==> src/rtl/dram_refresh_sched.sv <==
// Refresh scheduler and command-port arbiter: times periodic refreshes, lets
// pending accesses postpone them up to a credit limit, then forces one.
module dram_refresh_sched #(
  parameter int REFRESH_INTERVAL = 780,
  parameter int MAX_POSTPONE     = 8,
  parameter int REFRESH_CYCLES   = 16,
  parameter int NUM_OF_ROWS      = 128
) (
  input  logic                               clk,
  input  logic                               rst_b,
  input  logic                               acc_req,
  input  logic                               acc_busy,
  output logic                               acc_grant,
  output logic                               cmd_req,
  input  logic                               cmd_ack,
  output logic [1:0]                         cmd,
  output logic [$clog2(NUM_OF_ROWS)-1:0]     ref_row,
  output logic                               refresh_flag,
  output logic [$clog2(MAX_POSTPONE+1)-1:0]  pending_cnt,
  output logic                               ref_overrun
);

  localparam int INT_W  = $clog2(REFRESH_INTERVAL);
  localparam int RFC_W  = (REFRESH_CYCLES > 1) ? $clog2(REFRESH_CYCLES) : 1;
  localparam int ROW_W  = $clog2(NUM_OF_ROWS);
  localparam int PEND_W = $clog2(MAX_POSTPONE + 1);

  localparam logic [INT_W-1:0]  INT_LOAD  = INT_W'(REFRESH_INTERVAL - 1);
  localparam logic [RFC_W-1:0]  RFC_LOAD  = RFC_W'(REFRESH_CYCLES - 1);
  localparam logic [ROW_W-1:0]  ROW_LAST  = ROW_W'(NUM_OF_ROWS - 1);
  localparam logic [PEND_W-1:0] PEND_MAX  = PEND_W'(MAX_POSTPONE);

  typedef enum logic [2:0] {
    IDLE,
    GRANT,
    DRAIN,
    REF_REQ,
    REF_WAIT,
    REF_DONE
  } state_t;

  state_t            state;
  state_t            next_state;
  logic [INT_W-1:0]  interval_cnt;
  logic [RFC_W-1:0]  rfc_cnt;
  logic              tick;
  logic              done;
  logic              urgent;
  logic              enter_req;

  assign tick      = (interval_cnt == '0);
  assign done      = (state == REF_DONE) && !cmd_ack;
  assign urgent    = (pending_cnt == PEND_MAX);
  assign enter_req = (next_state == REF_REQ) && (state != REF_REQ);

  // Free-running interval timer; keeps counting through refreshes.
  always_ff @(posedge clk or negedge rst_b) begin
    if (!rst_b) begin
      interval_cnt <= INT_LOAD;
    end else if (tick) begin
      interval_cnt <= INT_LOAD;
    end else begin
      interval_cnt <= interval_cnt - 1'b1;
    end
  end

  always_ff @(posedge clk or negedge rst_b) begin
    if (!rst_b) begin
      rfc_cnt <= '0;
    end else if ((state == REF_REQ) && cmd_ack) begin
      rfc_cnt <= RFC_LOAD;
    end else if ((state == REF_WAIT) && (rfc_cnt != '0)) begin
      rfc_cnt <= rfc_cnt - 1'b1;
    end
  end

  // A tick and a completion in the same cycle cancel, so no overrun there.
  always_ff @(posedge clk or negedge rst_b) begin
    if (!rst_b) begin
      pending_cnt <= '0;
      ref_overrun <= 1'b0;
    end else if (tick && !done) begin
      if (urgent) begin
        ref_overrun <= 1'b1;
      end else begin
        pending_cnt <= pending_cnt + 1'b1;
      end
    end else if (done && !tick && (pending_cnt != '0)) begin
      pending_cnt <= pending_cnt - 1'b1;
    end
  end

  always_ff @(posedge clk or negedge rst_b) begin
    if (!rst_b) begin
      ref_row <= '0;
    end else if (done) begin
      ref_row <= (ref_row == ROW_LAST) ? '0 : ref_row + 1'b1;
    end
  end

  always_ff @(posedge clk or negedge rst_b) begin
    if (!rst_b) begin
      state        <= IDLE;
      refresh_flag <= 1'b0;
    end else begin
      state        <= next_state;
      refresh_flag <= enter_req;
    end
  end

  // Outputs decode only the state register, so grant and request stay exclusive.
  always_comb begin
    next_state = state;
    acc_grant  = 1'b0;
    cmd_req    = 1'b0;
    unique case (state)
      IDLE: begin
        if (urgent || ((pending_cnt != '0) && !acc_req)) begin
          next_state = REF_REQ;
        end else if (acc_req) begin
          next_state = GRANT;
        end
      end
      GRANT: begin
        acc_grant = 1'b1;
        if (urgent) begin
          next_state = DRAIN;
        end else if (!acc_req && !acc_busy) begin
          next_state = IDLE;
        end
      end
      DRAIN: begin
        if (!acc_busy) begin
          next_state = REF_REQ;
        end
      end
      REF_REQ: begin
        cmd_req = 1'b1;
        if (cmd_ack) begin
          next_state = REF_WAIT;
        end
      end
      REF_WAIT: begin
        cmd_req = 1'b1;
        if (rfc_cnt == '0) begin
          next_state = REF_DONE;
        end
      end
      REF_DONE: begin
        if (!cmd_ack) begin
          next_state = IDLE;
        end
      end
      default: next_state = IDLE;
    endcase
  end

  assign cmd = cmd_req ? 2'b11 : 2'b00;

endmodule

==> config.mk <==
export PLATFORM = ihp-sg13g2
export DESIGN_NAME = dram_refresh_sched
export DESIGN_NICKNAME = d
export VERILOG_FILES = /design/src/rtl/dram_refresh_sched.sv
export SDC_FILE = /design/constraint.sdc
export NUM_CORES = 1
export LEC_CHECK = 0
export ABC_AREA = 1
export BUFFER_PORTS_ARGS = -buffer_cell sg13g2_buf_2
export CAP_MARGIN = 20
export CORE_MARGIN = 20
export CORE_UTILIZATION = 50
export CTS_CLUSTER_SIZE = 5
export DETAILED_ROUTE_END_ITERATION = 12
export MAX_ROUTING_LAYER = Metal4
export PLACE_DENSITY = 0.73
export SLEW_MARGIN = 10
export SYNTH_ARGS = -nofsm -noshare
export SYNTH_HDL_FRONTEND = slang
export SYNTH_SLANG_ARGS = --single-unit
==> constraint.sdc <==
create_clock -name clk -period 2.4 [get_ports clk]
set_input_delay 0.24 -clock clk [delete_from_list [all_inputs] [get_ports clk]]
set_output_delay 0.24 -clock clk [all_outputs]
set_load 0.005 [all_outputs]
==> impl_metrics.csv, run 1 <==
group,metric,value,unit
flow_run,maxCapViolCount,0,
cts,path_clk_slew,0.04,ns
final_layout,nets,196,
timing,fin_worst_skew,0.002834,ns
timing,grt_setup_unrepaired,"no",
timing,setup_tns,0,ns
timing,setup_violations,0,
cts,ctsLongestPathBuffers,2,
final_layout,drive_gt1_share,18.32,%
floorplan,ios,22,
yosys,netlist_instances,157,
cts,cts-buffers-inserted,9,
route,ant_nets,0,
floorplan,coreArea,4866,µm²
route,first_pass_iters,4,
final_layout,filler_cell_count,270,
place,portBuffers,21,
timing,tightest_slew,0.2559,ns
final_layout,antenna_cells,0,
yosys,syn_nets,162,
place,hpwl,3041,µm
global_routing,grt_max_degree,9,
route,dr_total_vias,1093,
timing,min_period,1.646,ns
timing,fin_crit_sh,68.57,%
power_and_ir_drop,ir_worst_vdd,0.003660,V
timing,slew-limit-headroom,89.79,%
final_layout,multi_input_area,978.0,µm²
cts,htreeDepth,3,
yosys,synth-seq-cells,30,
global_routing,grtUsageTotal,6.751,%
cts,cts.repair.resized,0,
run_status,status,"complete, no violations",
yosys,synth_cell_type_count,23,
global_routing,grt_pass1_vias,1125,
yosys,synth_area,2598,µm²
setup_path,critPathArrivalTime,1.74,ns
floorplan,dieArea,12560,µm²
cts,cts_root_buffer,"buf_4",
yosys,ys.flop_type,"dfrbpq_1",
route,vias_per_cell,5.723,
setup_path,setup.worst_path.start_class,"flop",
yosys,syn_avg_cell_area,16.55,µm²
timing,drv_slew,0,
setup_path,crit_fanout,6,
yosys,seq_area_frac_synth,56.57,%
worst_hold_path,hold_path.class,"input port to asynchronous set/reset pin",
floorplan,die_height,112.1,µm
floorplan,tap-cell-count,0,
final_layout,area_growth,13.34,%
cts,post-cts-setup-buffers,0,
timing,final_hold_viol_count,0,
setup_path,worstPathRequired,2.50,ns
cts,cts.sinks,30,
cts,clk_latency,0.21,ns
route,postRouteWirelength,3843,µm
global_routing,grt_pass1_wl,6400,µm
timing,max_freq,607.6,MHz
cts,hold_buffers,0,
route,drt_iter0_drc,37,
power_and_ir_drop,powerDensity,468.9,nW/µm²
final_layout,final_cell_mix,"30 x dfrbpq_1, 27 x inv_1, 21 x nand2_1, 21 x buf_2",
floorplan,chipWidth,112.1,µm
floorplan,start_util,53.39,%
floorplan,std_cell_rows,18,
setup_path,worstSetupPathType,"flop to flop",
yosys,yosysWarnings,1,
power_and_ir_drop,leakage,132.1,nW
global_routing,grt_overflow,0,
final_layout,final_common_cell,"dfrbpq_1",
timing,whs,0.2109,ns
final_layout,seqCellArea,1470,µm²
setup_path,end_kind,"flop",
place,place_congestion,0.5958,
route,drc_errors,0,
cts,cts_tree,"done",
route,wl_per_cell,20.12,µm
global_routing,antenna_found_initial,0,
timing,drv_fanout,0,
## cell usage after synthesis, types with 4 or more instances
master / number / area [µm²]
dfrbpq_1: 30 / 1470
nor2b_1: 4 / 36.29
nor2_1: 8 / 58.06
nand3_1: 7 / 63.50
nand4_1: 4 / 43.55
a21oi_1: 8 / 72.58
nand2_1: 21 / 152.4
xnor2_1: 9 / 130.6
o21ai_1: 9 / 81.65
xor2_1: 7 / 101.6
nor3_1: 9 / 81.65
inv_1: 25 / 136.1
## layout make-up
type | instances | area share (%)
clock buffers | 9 | 4.436
inverters | 25 | 4.621
multi-input cells | 100 | 33.21
flip-flops and latches | 30 | 49.91
repair buffers | 25 | 7.455
clock inverters | 2 | 0.3697
## flip-flops by register name, indices dropped and copies added, names as in the netlist
register	cells
interval_cnt	10
ref_row	7
pending_cnt	4
rfc_cnt	4
state	3
ref_overrun	1
refresh_flag	1
## path summary, 6_finish.rpt
check	start	to	slack [ns]	cells past startpoint
worst max-delay path	interval_cnt[0]	pending_cnt[2]	0.75	11
worst min-delay path	rst_b	interval_cnt[9]	0.21	1
worst max register to register	interval_cnt[0]	pending_cnt[2]	0.75	11
worst min register to register	interval_cnt[0]	interval_cnt[0]	0.28	1
min in group clk	cmd_ack	state[2]	0.24	3
max in group asynchronous	rst_b	rfc_cnt[0]	1.65	3
## metal layers
layer | vias to the layer above | wire length, µm | GRT usage, %
Metal1 | 598 | - | -
Metal2 | 477 | 2185 | 12.37
Metal3 | 18 | 1600 | 7.590
Metal4 | 0 | 57 | 0
Metal5 | - | 0 | -
## metrics by stage
stage               setup WS [ns]  total power [W]  utilization [%]  instances  cell area, µm²
finish                     0.7543         0.001381            60.51        191            2945
global placement           0.8740         0.001121            57.61        180            2803
detailed placement         0.7709         0.001137            57.61        180            2803
floorplan                  0.9810         0.001022                -        157            2598
CTS                        0.7600         0.001391            60.51        191            2945
global route               0.5981         0.001452            60.51        191            2945
## logic make-up after synthesis
logic type | after synthesis | synth area share [%]
AO/OA/AOI/OAI | 20 | 7.401
AND/OR/NAND/NOR | 64 | 21.30
flip-flops | 30 | 56.57
buffers and inverters | 27 | 5.796
XOR/XNOR | 16 | 8.939
## power by group
group / switching [W] / internal (W)
clock network: 0.000113 / 0.000139
logic: 0.000147 / 0.000129
registers: 0.0000508 / 0.000801
## worst max-delay path, cell delays in order, from the launching register on
cell and delay [ns]:
dfrbpq_1 0.21, nand2_2 0.08, nor3_2 0.13, nand4_1 0.26, nor2_2 0.10, nand3_1 0.18, nor2_2 0.18, nor2_1 0.08
a21oi_1 0.09, xnor2_1 0.11, nand2_1 0.07, nand2_1 0.04
No activity file was read; power rests on OpenSTA's default activity.
==> run 2: changes to the inputs <==
PLACE_DENSITY = 0.76   (was 0.73)
clock period = 1.5 ns   (was 2.4 ns; I/O delays follow)
==> impl_metrics.csv, run 2 (same netlist as run 1, synthesis figures left out) <==
group,metric,value,unit
floorplan,ios,22,
floorplan,std_cell_rows,18,
place,portBuffers,21,
timing,setup_violations,0,
final_layout,drive_gt1_share,20.10,%
worst_hold_path,hold_path.class,"input port to asynchronous set/reset pin",
floorplan,dieArea,12560,µm²
floorplan,die_height,112.1,µm
setup_path,setup.worst_path.start_class,"flop",
place,hpwl,3204,µm
final_layout,final_common_cell,"dfrbpq_1",
final_layout,largest_reg_flops,10,
setup_path,worstSetupPathType,"flop to flop",
cts,ctsLongestPathBuffers,2,
timing,fin_worst_skew,0.005144,ns
route,postRouteWirelength,4397,µm
power_and_ir_drop,powerDensity,729.5,nW/µm²
cts,cts_tree,"done",
timing,grt_setup_unrepaired,"yes",
flow_run,maxCapViolCount,0,
route,dr_total_vias,1175,
setup_path,end_kind,"flop",
route,drt_iter0_drc,105,
timing,tightest_slew,0.2220,ns
route,drc_errors,0,
global_routing,grt_max_degree,9,
power_and_ir_drop,ir_worst_vdd,0.004353,V
cts,htreeDepth,3,
route,wl_per_cell,21.55,µm
cts,path_clk_slew,0.04,ns
cts,cts_root_buffer,"buf_4",
setup_path,critPathArrivalTime,1.55,ns
floorplan,chipWidth,112.1,µm
power_and_ir_drop,fin_total_pwr,0.002234,W
cts,cts-buffers-inserted,9,
timing,whs,0.1496,ns
timing,max_freq,683.4,MHz
cts,clk_latency,0.22,ns
final_layout,final_cell_mix,"28 x dfrbpq_1, 27 x inv_1, 21 x buf_2",
global_routing,grt_overflow,0,
timing,fin_crit_sh,97.55,%
global_routing,metal2_usage,14.13,%
route,ant_nets,0,
global_routing,antenna_found_initial,0,
floorplan,coreArea,4866,µm²
global_routing,grtUsageTotal,7.078,%
final_layout,final_area,3063,µm²
run_status,status,"complete, no violations",
final_layout,reg_top3,"interval_cnt (10), ref_row (7)",
floorplan,tap-cell-count,0,
cts,hold_buffers,0,
timing,min_period,1.463,ns
power_and_ir_drop,leakage,128.9,nW
global_routing,grt.metal4_usage,0,%
final_layout,antenna_cells,0,
global_routing,grt_pass1_vias,1176,
timing,drv_slew,0,
floorplan,start_util,53.39,%
place,place_congestion,0.6222,
setup_path,crit_fanout,3,
global_routing,grt-busiest-layer,"Metal2",
route,first_pass_iters,4,
cts,cts.sinks,30,
timing,drv_fanout,0,
place,place_ws,0.07137,ns
final_layout,nets,209,
timing,final_hold_viol_count,0,
global_routing,grtUsagemetal3,7.097,%
final_layout,area_growth,17.88,%
global_routing,grt_pass1_wl,6760,µm
setup_path,worstPathRequired,1.58,ns
timing,layout_setup_ws,0.03678,ns
route,vias_per_cell,5.760,
place,place_area,2840,µm²
final_layout,largest-register,"interval_cnt",
timing,slew-limit-headroom,91.14,%
final_layout,final_util,62.94,%
run 2: worst paths after layout:
kind,startpoint,cells past startpoint,endpoint,slack [ns]
min,rst_b,1,pending_cnt[0],0.15
max,interval_cnt[0],10,pending_cnt[1],0.04
min reg2reg,interval_cnt[1],1,interval_cnt[1],0.27
min in group clk,cmd_ack,3,state[2],0.17
max in group asynchronous,rst_b,2,ref_row[5],1.06
max reg2reg,interval_cnt[0],10,pending_cnt[1],0.04
run 2: layout make-up:
class	count	area, µm²
inverter	25	136.1
timing repair buffer	38	313.9
fill	256	1804
sequential	30	1473
clock inverter	2	10.89
multi-input combinational	100	997.9
clock buffer	9	130.6
run 2: timing repair:
| action | CTS | global route |
|---|---|---|
| endpoints found under the setup margin | 0 | 6 |
| gates resized for setup | 0 | 6 |
| setup buffers | 0 | 8 |
run 2: report_power, final:
part	switching (W)	total, W	internal [W]
registers	0.0000854	0.00137	0.00128
clock network	0.000189	0.000411	0.000223
logic	0.000242	0.000454	0.000212
run 2: per-stage QoR:
step / instances / TNS [ns]
5_1_grt: 204 / -0.1728
3_5_place_dp: 185 / 0
2_1_floorplan: 157 / 0
4_1_cts: 196 / 0
6_report: 204 / 0
3_3_place_gp: 185 / 0
run 2: routing by layer:
layer | vias up | wire length (µm)
Metal1 | 622 | -
Metal2 | 524 | 2538
Metal3 | 29 | 1685
Metal4 | 0 | 173
Metal5 | - | 0
run 2: worst max-delay path: stages, from the launching register on:
cell      delay [ns]
dfrbpq_2        0.20
nand2_2         0.08
nor3_2          0.10
nand4_1         0.20
buf_1           0.13
nor3_1          0.12
nand4_1         0.21
buf_1           0.12
nand3b_1        0.05
nand3_1         0.07
o21ai_1         0.05
